**config.mk**
```make
export PLATFORM = asap7
export DESIGN_NAME = fft_bram_ctrl
export DESIGN_NICKNAME = d
export VERILOG_FILES = /design/src/rtl/fft_pkg.sv /design/src/rtl/fft_bram_ctrl.sv
export SDC_FILE = /design/constraint.sdc
export NUM_CORES = 1
export LEC_CHECK = 0
export BUFFER_PORTS_ARGS = -buffer_cell BUFx4_ASAP7_75t_R
export CAP_MARGIN = 20
export CORE_MARGIN = 1.2
export CORE_UTILIZATION = 41
export CORNER = BC
export DETAILED_ROUTE_END_ITERATION = 10
export PLACE_DENSITY = 0.92
export SLEW_MARGIN = 30
export SYNTH_ARGS = -nofsm -noshare
export SYNTH_HDL_FRONTEND = slang
export SYNTH_SLANG_ARGS = --single-unit
```
**constraint.sdc**
```tcl
# times in ps, capacitances in fF
create_clock -name Clk -period 470 [get_ports Clk]
set_input_delay 23.5 -clock Clk [delete_from_list [all_inputs] [get_ports Clk]]
set_output_delay 23.5 -clock Clk [all_outputs]
set_load 10 [all_outputs]
```
**src/rtl/fft_pkg.sv**
```systemverilog
// Shared definitions for the RFFT datapath: frame geometry, controller
// state encoding and the bit-reversal address helper.
package fft_pkg;

  localparam int ADDR_W = 6;
  localparam int N      = 2 ** ADDR_W;

  typedef enum logic [1:0] {
    ST_LOAD   = 2'd0,
    ST_UNLOAD = 2'd1,
    ST_DRAIN  = 2'd2
  } state_e;

  function automatic logic [ADDR_W-1:0] bitrev(input logic [ADDR_W-1:0] a);
    logic [ADDR_W-1:0] r;
    for (int i = 0; i < ADDR_W; i++) r[i] = a[ADDR_W-1-i];
    return r;
  endfunction

endpackage

```
**src/rtl/fft_bram_ctrl.sv**
```systemverilog
// Initiator-side controller for the dual-port FFT frame RAM: loads a frame in
// bit-reversed order, then streams it out as (k, k+N/2) butterfly pairs.
module fft_bram_ctrl #(
  parameter int WIDTH  = 16,
  parameter int ADDR_W = 6   // must match fft_pkg::ADDR_W, which sizes bitrev
) (
  input  logic              Clk,
  input  logic              Rst,
  input  logic              In_Valid,
  output logic              In_Ready,
  input  logic [WIDTH-1:0]  In_Data,
  output logic              Ram_En,
  output logic              Ram_We_A,
  output logic [ADDR_W-1:0] Ram_Addr_A,
  output logic [WIDTH-1:0]  Ram_DI_A,
  input  logic [WIDTH-1:0]  Ram_DO_A,
  output logic              Ram_We_B,
  output logic [ADDR_W-1:0] Ram_Addr_B,
  output logic [WIDTH-1:0]  Ram_DI_B,
  input  logic [WIDTH-1:0]  Ram_DO_B,
  output logic              Out_Valid,
  input  logic              Out_Ready,
  output logic [WIDTH-1:0]  Out_Data_A,
  output logic [WIDTH-1:0]  Out_Data_B,
  output logic              Out_Last,
  output logic              Busy
);

  import fft_pkg::state_e;
  import fft_pkg::ST_LOAD;
  import fft_pkg::ST_UNLOAD;
  import fft_pkg::ST_DRAIN;
  import fft_pkg::bitrev;

  state_e              state_q, state_d;
  logic [ADDR_W-1:0]   wcnt_q, wcnt_d;
  logic [ADDR_W-2:0]   rcnt_q, rcnt_d;
  logic                out_valid_q, out_valid_d;
  logic                out_last_q, out_last_d;
  logic                adv;

  always_comb begin
    // NOTE: every signal gets a default first so no path through the case infers a latch.
    state_d     = state_q;
    wcnt_d      = wcnt_q;
    rcnt_d      = rcnt_q;
    out_valid_d = out_valid_q;
    out_last_d  = out_last_q;
    In_Ready    = 1'b0;
    Ram_En      = 1'b0;
    Ram_We_A    = 1'b0;
    Ram_Addr_A  = {1'b0, rcnt_q};
    Ram_Addr_B  = {1'b1, rcnt_q};
    adv         = !out_valid_q || Out_Ready;

    unique case (state_q)
      ST_LOAD: begin
        // A sample offered while Rst is high is neither accepted nor written.
        In_Ready   = !Rst;
        Ram_Addr_A = bitrev(wcnt_q);
        if (In_Valid && !Rst) begin
          Ram_En   = 1'b1;
          Ram_We_A = 1'b1;
          wcnt_d   = wcnt_q + 1'b1;
          if (&wcnt_q) state_d = ST_UNLOAD;
        end
      end
      ST_UNLOAD: begin
        // Dropping En while the consumer stalls freezes the RAM output registers.
        Ram_En = adv;
        if (adv) begin
          rcnt_d      = rcnt_q + 1'b1;
          out_valid_d = 1'b1;
          out_last_d  = &rcnt_q;
          if (&rcnt_q) state_d = ST_DRAIN;
        end
      end
      ST_DRAIN: begin
        if (out_valid_q && Out_Ready) begin
          out_valid_d = 1'b0;
          out_last_d  = 1'b0;
          state_d     = ST_LOAD;
        end
      end
      default: state_d = ST_LOAD;
    endcase
  end

  // NOTE: the RAM array lives outside this block and is deliberately never cleared by Rst.
  always_ff @(posedge Clk) begin
    if (Rst) begin
      state_q     <= ST_LOAD;
      wcnt_q      <= '0;
      rcnt_q      <= '0;
      out_valid_q <= 1'b0;
      out_last_q  <= 1'b0;
    end else begin
      state_q     <= state_d;
      wcnt_q      <= wcnt_d;
      rcnt_q      <= rcnt_d;
      out_valid_q <= out_valid_d;
      out_last_q  <= out_last_d;
    end
  end

  assign Ram_DI_A   = In_Data;
  assign Ram_We_B   = 1'b0;
  assign Ram_DI_B   = '0;
  assign Out_Valid  = out_valid_q;
  assign Out_Last   = out_last_q;
  assign Out_Data_A = Ram_DO_A;
  assign Out_Data_B = Ram_DO_B;
  assign Busy       = (state_q != ST_LOAD);

endmodule
```
== After elaboration in Yosys (flattened, before gate mapping) ==
Index checks and enable logic that the tools add are counted.

* Muxes and demuxes: 16
* Equal/unequal tests: 7
* Add/sub/neg operators: 2
* Reductions and logical operators: 14

{| class="wikitable"
|+ Operator list
! kind !! count
|-
| 2-to-1 mux 2 bit || 5
|-
| != test 2 bit, second input constant || 5
|-
| AND reduction 5 bit || 2
|-
| adder 6 x 1 -> 6 bit, second input constant || 1
|-
| 2-to-1 mux 1 bit || 6
|-
| 2-to-1 mux 6 bit || 1
|-
| one-hot mux 1 bit (2 select lines) || 3
|-
| one-hot mux 2 bit (3 select lines) || 1
|-
| AND reduction 6 bit || 1
|-
| adder 5 x 1 -> 5 bit, second input constant || 1
|-
| AND reduction 2 bit || 2
|-
| nonzero test 2 bit || 2
|-
| AND reduction 3 bit || 1
|-
| equality test 2 x 1 -> 1 bit, second input constant || 1
|-
| equality test 2 bit, second input constant || 1
|-
| logical AND 1 bit || 2
|-
| logical NOT 1 bit || 2
|-
| logical NOT 2 bit || 1
|-
| logical OR 1 bit || 1
|}

* Logic and storage cells: 44
* Register bits: 15
* Output and inout bits: 83
* Input bits: 52

== Logic depth before layout (Yosys ltp) ==
Gate-level depths: netlist of run 1.

* Word-level depth: 4
* Gate-level depth with buffers: 5
* Mapped depth without buffers: 4

== Worst setup path after synthesis of run 1 ==
OpenSTA, ideal clock, no wires.

* Kind: reg-to-output
* From: register state_q[0]
* To: output port In_Ready
* Stages on the path, launching flop included: 4
* Required time: 446.5 ps
* Path buffers: 1
* Slack: 295.6 ps
* Data arrival time: 150.9 ps
* Cell sequence: DFFHQNx1 -> BUFx3 -> NAND2x2 -> NOR2x1

* Cells in the longest elaborated chain, start to end: 2

{| class="wikitable"
|+ Ends and longest elaborated chain
! what !! line !! text
|-
| from (decl) || fft_bram_ctrl.sv:35 || <nowiki>state_e state_q, state_d;</nowiki>
|-
| from (signal assigned) || fft_bram_ctrl.sv:98 || <nowiki>state_q <= state_d;</nowiki>
|-
| logical NOT 2 bit || fft_bram_ctrl.sv:56 || <nowiki>unique case (state_q)</nowiki>
|-
| 2-to-1 mux 1 bit || fft_bram_ctrl.sv:56 ||
|-
| to (decl) || fft_bram_ctrl.sv:10 || <nowiki>output logic In_Ready,</nowiki>
|}

Every way passes these cells.

== Final worst setup path of run 1 ==
* From: register state_q[0]
* To: output port Ram_En

* Cells in the longest elaborated chain, start to end: 2
* Elaborated cells on any way between the ends: 3
* Classes of those cells: eq/ne: 1; mux: 1; reduce/logical: 1

{| class="wikitable"
|+ Ends and longest elaborated chain
! what !! line !! text
|-
| equality test 2 x 1 -> 1 bit or logical NOT 2 bit (tied branches) || fft_bram_ctrl.sv:56 ||
|-
| one-hot mux 1 bit (2 select lines) * || fft_bram_ctrl.sv:56 ||
|-
| to (decl) || fft_bram_ctrl.sv:12 || <nowiki>output logic Ram_En,</nowiki>
|}

Every way passes the cells marked *; elsewhere a longest branch is shown, timed or not.

==> flow_summary.json, run 1 <==
{
  "io_pins": 135,
  "status": "finished clean",
  "synth_warnings": 1,
  "cts-hold-fix-buffers": 0,
  "drc": 0,
  "ys_seq_area_share_pct": 25.5,
  "grt_max_degree": 15,
  "die_w_um": 8.87,
  "dr_total_vias": 1038,
  "dieArea_um2": 78.7,
  "synth_common_cells": "67 x BUFx2, 15 x DFFHQNx1, 11 x AND3x1, 10 x INVx1, 7 x AOI21x1",
  "peakVddDrop_v": 0.00139,
  "drive_above_1_share_pct": 33.1,
  "grt-ovfl-total": 0,
  "hpwl_um": 228,
  "clk_latency_ps": 32,
  "syn_area_um2": 17.2,
  "maxSlewViolCount": 0,
  "layout_setup_ws_ps": 236,
  "yosysMostFrequentCell": "BUFx2",
  "timing.final.hold_violations": 0,
  "num_antenna_cells": 0,
  "track_usage_pct": 4.29,
  "areaGrowthSynthToFinish_pct": -4.33,
  "cap_violations": 0,
  "syn_area_per_cell_um2": 0.106,
  "crit_path_end_kind": "output pin",
  "post_cts_resized": 0,
  "synth_top_area_cell": "BUFx2",
  "cts_setup_buffers": 0,
  "fin_skew_ps": 2.20,
  "ys_top_cells_by_area": "BUFx2 28%, DFFHQNx1 25%, AND3x1 5.6%",
  "worstMarginPinSlew_ps": 94.5,
  "worstPathRequired_ps": 447,
  "grt_pass1_vias": 989,
  "criticalPathCategory": "register to output pin",
  "pre_cts_ws_ps": 275,
  "core_um2": 39.9,
  "cts_made_buffers": 3,
  "num-nets-final": 186,
  "yosysUniqueCellTypes": 32,
  "ys_ff_latch": 15,
  "start_util_pct": 43.0,
  "setup_viol": 0,
  "wire_per_inst_um": 1.59,
  "synth-main-ff-cell": "DFFHQNx1",
  "synth_top_area_share_pct": 28.4,
  "syn_inst": 162,
  "power_density_nw_per_um2": 6090,
  "port_buffers": 20,
  "final_antenna_net_count": 0,
  "gp_congestion": 0.494,
  "cts_tree": "done",
  "p_leak_nw": 9.91,
  "min_period_over_period_pct": 49.7,
  "clk_pin_slew_ps": 20,
  "cts-root-buf": "BUFx2",
  "cp-start-kind": "register",
  "synthArstFlopShare_pct": 0,
  "hold_class": "primary input to register",
  "fp.dieH_um": 8.87,
  "drt_iter0_markers": 16,
  "cts_buffer_depth": 2,
  "timing.final.crit_period_ps": 234,
  "max_slew_margin_pct": 70.5,
  "cp.arrival_ps": 210,
  "fmax_mhz": 4280,
  "grt_pass1_wl_um": 432,
  "fin_setup_tns_ps": 0,
  "multi_input_area_um2": 7.07,
  "via_per_inst": 5.80,
  "cts-htree-levels": 1,
  "cp_max_fo": 14,
  "register_area_um2": 4.37,
  "wl_um": 285,
  "cts_sinks": 15,
  "first_pass_iters": 3,
  "row_count": 23,
  "fillers": 214,
  "rsz0062_at_grt": "no"
}
## per-stage QoR
step	hold slack (ps)	instance area (um^2)	power, mW	std cells	utilization (%)
3_5_place_dp	44.4	16.1	0.0752	175	40.4
2_1_floorplan	34.4	17.9	0.113	178	-
3_3_place_gp	44.3	16.1	0.0751	175	40.4
5_1_grt	7.77	16.4	0.103	179	41.2
6_report	8.83	16.4	0.100	179	41.2
4_1_cts	7.70	16.4	0.101	179	41.2
## per-layer routing
layer / global-route usage (%) / wire [um]
M2: 8.28 / 93
M3: 7.12 / 111
M4: 3.15 / 53
M5: 2.24 / 24
M6: 0.986 / 2
M7: 0 / 0
## layout by cell type (no fill, tap or decap)
cell type / Yosys / routed
AND3x2: 1 / 1
TIELOx1: 1 / 17
OAI21x1: 2 / 2
AOI211x1: 1 / 1
AND2x2: 3 / 3
DFFHQNx1: 15 / 15
OR3x2: 2 / 2
OR3x1: 2 / 2
OR5x1: 3 / 3
NAND3x2: 1 / 1
OR4x1: 4 / 4
TIEHIx1: 1 / 1
NOR2x1: 6 / 6
AO21x1: 3 / 3
XNOR2x2: 3 / 3
AND3x1: 11 / 11
INVx1: 10 / 10
OR2x2: 2 / 2
OA21x2: 1 / 1
NAND2x1: 6 / 6
XNOR2x1: 1 / 1
OA211x2: 1 / 1
NAND2x2: 1 / 1
BUFx4: 0 / 20
OR4x2: 1 / 1
BUFx2: 67 / 4
AND2x4: 1 / 1
INVx4: 1 / 1
AO221x2: 1 / 1
AOI21x1: 7 / 7
XOR2x2: 1 / 1
## flip-flops by register name, summed over array words and instances (netlist names)
register   cells
Out_Last       1
Out_Valid      1
rcnt_q         5
state_q        2
wcnt_q         6
## path summary, 6_finish.rpt
check | startpoint | endpoint | slack [ps] | cells after the start
setup reg to reg | state_q[0] | wcnt_q[4] | 292 | 4
setup / recovery | state_q[0] | Ram_En | 236 | 4
hold reg to reg | Out_Valid | Out_Valid | 48 | 1
hold / removal | Rst | state_q[1] | 9 | 2
## area by class of cell
cell class              instances  area share [%]
clock buffers                   4            1.77
inverters                      11            3.19
repair buffers                 20            12.4
well taps                      46            8.16
tie cells                      18            4.79
multi-input cells              65            43.0
flip-flops and latches         15            26.6
## critical path, cell delays in order, from the launching register on
cell and delay (ps):
DFFHQNx1 78, INVx1 18, OA211x2 36, OR2x2 19, BUFx4 25
## logic make-up (layout without fill, tap and decap cells)
family	after synthesis	in the layout	share of synthesized area, %
AO/OA/AOI/OAI	16	16	10.9
XOR/XNOR	5	5	4.75
buffers and inverters	80	35	32.9
flip-flops	15	15	25.5
other	2	18	0.509
AND/OR/NAND/NOR	44	44	25.6
## where the power goes
part	internal (mW)	switching [mW]
Combinational	0.00487	0.0190
Sequential	0.0486	0.000938
Clock	0.0113	0.0154
Total	0.0648	0.0353
(Power assumes the default switching activity.)
==> inputs of run 2 (changes only) <==
CORE_UTILIZATION = 38   (was 41)
PLACE_DENSITY = 0.87   (was 0.92)
clock period = 235 ps   (was 470 ps; I/O delays follow)
==> flow_summary.json, run 2 (synthesis gave the netlist of run 1 again) <==
{
  "port_buffers": 20,
  "power_density_nw_per_um2": 13400,
  "criticalPathCategory": "register to output pin",
  "cts-root-buf": "BUFx2",
  "wl_um": 288,
  "m4_length_um": 52,
  "multi_input_area_um2": 7.07,
  "wl_m3_um": 103,
  "io_pins": 135,
  "first_pass_iters": 2,
  "min_period_over_period_pct": 91.7,
  "timing.final.hold_violations": 0,
  "path_cells": "OA211x2 > OR2x2 > BUFx4",
  "power.total_mw": 0.226,
  "grt-ovfl-total": 0,
  "p_leak_nw": 10.3,
  "fin_setup_tns_ps": 0,
  "rsz0062_at_grt": "no",
  "via_per_inst": 5.79,
  "reg_top3": "wcnt_q: 6 flops, rcnt_q: 5 flops, state_q: 2 flops",
  "worstMarginPinSlew_ps": 87.2,
  "cp_max_fo": 10,
  "grt_pass1_vias": 945,
  "cts_made_buffers": 3,
  "cap_violations": 0,
  "areaGrowthSynthToFinish_pct": -2.12,
  "cts_buffer_depth": 2,
  "drive_above_1_share_pct": 34.1,
  "final_common_cell": "BUFx4",
  "fin_util_pct": 39.1,
  "timing.final.crit_period_ps": 216,
  "num-nets-final": 188,
  "worstPathRequired_ps": 223,
  "cts_sinks": 15,
  "drc": 0,
  "fin_skew_ps": 2.68,
  "cts-htree-levels": 1,
  "drt_iter0_markers": 16,
  "start_util_pct": 39.9,
  "setup_viol": 0,
  "maxSlewViolCount": 0,
  "hpwl_um": 236,
  "critical-path-slowest-cell": "DFFHQNx1",
  "num_antenna_cells": 0,
  "grt_max_degree": 12,
  "cts_tree": "done",
  "crit_path_end_kind": "output pin",
  "core_um2": 43.0,
  "m2_length_um": 107,
  "cp-start-kind": "register",
  "max_slew_margin_pct": 72.7,
  "max_stage_delay_ps": 73,
  "post_cts_resized": 0,
  "hold_class": "primary input to register",
  "wire_per_inst_um": 1.57,
  "track_usage_pct": 4.17,
  "grt_pass1_wl_um": 452,
  "fillers": 226,
  "fp.dieH_um": 9.12,
  "gp_congestion": 0.491,
  "clk_latency_ps": 33,
  "register_area_um2": 4.37,
  "max_flop_register": "wcnt_q",
  "mostFrequentLayoutCells": "20 x BUFx4, 17 x TIELOx1, 15 x DFFHQNx1, 11 x AND3x1, 10 x INVx1",
  "die_w_um": 9.12,
  "dieArea_um2": 83.2,
  "peakVddDrop_v": 0.00242,
  "critical_path_buf_inv_count": 1,
  "dr_total_vias": 1060,
  "final_antenna_net_count": 0,
  "cp.arrival_ps": 204,
  "row_count": 24,
  "fmax_mhz": 4640,
  "clk_pin_slew_ps": 22,
  "largest_register_ffs": 6,
  "crit_family": "flip-flops",
  "status": "finished clean"
}
-- run 2: cell count changes in the layout (fill, tap and decap cells not counted), sizes merged --
| cell | previous run | this run |
|---|---|---|
| BUF | 24 | 26 |
-- run 2: final timing paths --
check	slack [ps]	endpoint	cells after the start	start
worst min-delay path	6	state_q[1]	3	Out_Ready
worst max register to register	59	wcnt_q[4]	4	state_q[1]
worst min register to register	48	Out_Valid	1	Out_Valid
worst max-delay path	19	Ram_En	3	state_q[1]
-- run 2: final cells by class --
| cell class | count | share of cell area, % |
|---|---|---|
| Multi-Input combinational cell | 65 | 42.1 |
| Sequential cell | 15 | 26.0 |
| Timing Repair Buffer | 22 | 13.1 |
| Tap cell | 48 | 8.33 |
| Tie cell | 18 | 4.68 |
| Inverter | 11 | 3.12 |
| Clock buffer | 4 | 2.69 |
-- run 2: report_power, final --
group          leakage (nW)  switching (mW)  internal, mW
Sequential             2.47         0.00194        0.0971
Combinational          7.47          0.0380        0.0100
Clock                 0.359          0.0331        0.0459
-- run 2: layer usage --
| layer | vias to the layer above | track usage, % | part of all wire (%) |
|---|---|---|---|
| M5 | 14 | 1.58 | 8.0 |
| M1 | 384 | - | - |
| M3 | 84 | 6.23 | 36 |
| M2 | 483 | 8.68 | 37 |
| M6 | 0 | 0.535 | 0.35 |
| M7 | - | 0 | 0 |
| M4 | 95 | 4.00 | 18 |
-- run 2: stage by stage --
step	hold WS [ps]	instances	worst slack (ps)	cell area, um^2
floorplan	22.6	178	72.3	17.9
global placement	23.7	178	57.5	16.3
detailed placement	23.7	178	54.9	16.3
CTS	5.42	183	18.9	16.8
global route	4.90	183	12.9	16.8
finish	5.90	183	19.5	16.8
-- run 2: what timing repair did --
item                                   in CTS  in global routing
setup buffers                               0                  0
endpoints found under the hold margin       3                  0
hold buffers                                1                  0
-- run 2: worst min-delay path, cell delays in order --
cell and delay [ps]:
BUFx4 16, OA21x2 16, AOI21x1 7
==> inputs of run 3 (changes only) <==
CORE_ASPECT_RATIO = 1.4   (was unset)
==> flow_summary.json, run 3 (synthesis gave the netlist of run 1 again) <==
{
  "io_pins": 135,
  "row_count": 28,
  "cts_buffer_depth": 2,
  "fin_util_pct": 39.9,
  "fillers": 231,
  "hpwl_um": 242,
  "dieArea_um2": 83.7,
  "hold_start": "Out_Ready",
  "crit_path_end_kind": "output pin",
  "reg2reg_depth": 4,
  "reg2reg_from": "state_q[0]",
  "cp.arrival_ps": 207,
  "fin_setup_tns_ps": 0,
  "rsz0062_at_grt": "no",
  "mostFrequentLayoutCells": "20 x BUFx4, 17 x TIELOx1, 15 x DFFHQNx1, 11 x AND3x1, 10 x INVx1",
  "max_slew_margin_pct": 71.0,
  "cp_max_fo": 14,
  "drive_above_1_share_pct": 33.6,
  "cts_setup_buffers": 0,
  "track_usage_pct": 4.08,
  "r2r_end": "wcnt_q[4]",
  "die_w_um": 8.08,
  "criticalPathCategory": "register to output pin",
  "cp-start-kind": "register",
  "clk_pin_slew_ps": 23,
  "grt_pass1_wl_um": 440,
  "cts-root-buf": "BUFx2",
  "fmax_mhz": 4560,
  "worstMarginPinSlew_ps": 92.9,
  "grt_pass1_vias": 943,
  "cts_sinks": 15,
  "p_leak_nw": 10.1,
  "cts_made_buffers": 3,
  "hold_path_depth": 3,
  "cts_tree": "done",
  "dr_total_vias": 1066,
  "fin_skew_ps": 3.64,
  "maxSlewViolCount": 0,
  "final_common_cell": "BUFx4",
  "path_cells": "INVx1 > OA211x2 > OR2x2 > BUFx4",
  "largest_register_ffs": 6,
  "wire_per_inst_um": 1.51,
  "fp.dieH_um": 10.4,
  "clk_latency_ps": 33,
  "setup_viol": 0,
  "min_to": "state_q[1]",
  "stdcell_count": 190,
  "ff2ff_setup_slack_ps": 58,
  "final_antenna_net_count": 0,
  "worstPathRequired_ps": 223,
  "cap_violations": 0,
  "hold_class": "primary input to register",
  "first_pass_iters": 2,
  "power_density_nw_per_um2": 13300,
  "cts-htree-levels": 1,
  "drc": 0,
  "port_buffers": 20,
  "num_antenna_cells": 0,
  "grt_max_degree": 15,
  "via_per_inst": 5.61,
  "post_cts_resized": 0,
  "placedCellCount": 185,
  "drt_iter0_markers": 50,
  "cts-hold-fix-buffers": 1,
  "min_period_over_period_pct": 93.2,
  "timing.final.hold_violations": 0,
  "reg_top3": "wcnt_q: 6 flops, rcnt_q: 5 flops, state_q: 2 flops",
  "peakVddDrop_v": 0.00492,
  "start_util_pct": 40.5,
  "critical-path-slowest-cell": "DFFHQNx1",
  "grt-ovfl-total": 0,
  "core_um2": 42.5,
  "max_flop_register": "wcnt_q",
  "timing.final.crit_period_ps": 219,
  "wl_um": 286,
  "max_stage_delay_ps": 78,
  "status": "finished clean",
  "num-nets-final": 187,
  "areaGrowthSynthToFinish_pct": -1.27,
  "gp_congestion": 0.455
}
run 3: cell types whose count changed in the layout (fill, tap and decap cells not counted):
cell   previous run  this run
BUFx3             1         0
run 3: power breakdown:
part           internal (mW)  leakage [nW]  total, mW  switching [mW]
sequential            0.0971          2.47     0.0991         0.00196
combinational         0.0100          7.31     0.0483          0.0383
clock                 0.0458         0.359     0.0788          0.0329
run 3: cell type report:
type	instances	area (um^2)	share of cell area, %
sequential	15	4.37	25.8
timing repair buffer	21	2.11	12.5
inverter	11	0.525	3.10
clock buffer	4	0.452	2.67
tie	18	0.787	4.64
multi-input combinational	65	7.07	41.7
tap	56	1.63	9.63
run 3: critical path, delay by kind of cell, from the launching register on:
| family | cells | cell delay (ps) |
|---|---|---|
| AO/OA/AOI/OAI | 1 | 35 |
| AND/OR/NAND/NOR | 1 | 18 |
| flip-flops | 1 | 78 |
| buffers and inverters | 2 | 43 |
run 3: per-stage QoR:
stage	worst slack (ps)	hold slack, ps	power (mW)	area, um^2
2_1_floorplan	72.3	22.6	0.225	17.9
3_3_place_gp	54.0	23.7	0.151	16.4
3_5_place_dp	52.5	23.7	0.151	16.4
4_1_cts	15.8	6.04	0.226	17.0
5_1_grt	8.96	5.13	0.231	17.0
6_report	15.9	6.75	0.226	17.0
run 3: worst max-delay path by stage:
| stage | from | end | slack (ps) | depth (start not counted) |
|---|---|---|---|---|
| 2_1_floorplan | state_q[0] | In_Ready | 72 | 3 |
| 3_3_place_gp | state_q[0] | Ram_En | 54 | 4 |
| 3_5_place_dp | state_q[0] | Ram_En | 53 | 4 |
| 4_1_cts | state_q[0] | Ram_En | 16 | 4 |
| 5_1_grt | state_q[0] | Ram_En | 9 | 4 |
| 6_report | state_q[0] | Ram_En | 16 | 4 |
run 3: layer usage:
layer | routed length (um) | GRT usage, %
M2 | 95 | 7.84
M3 | 129 | 7.44
M4 | 33 | 2.31
M5 | 25 | 2.04
M6 | 2 | 0.771
M7 | 0 | 0
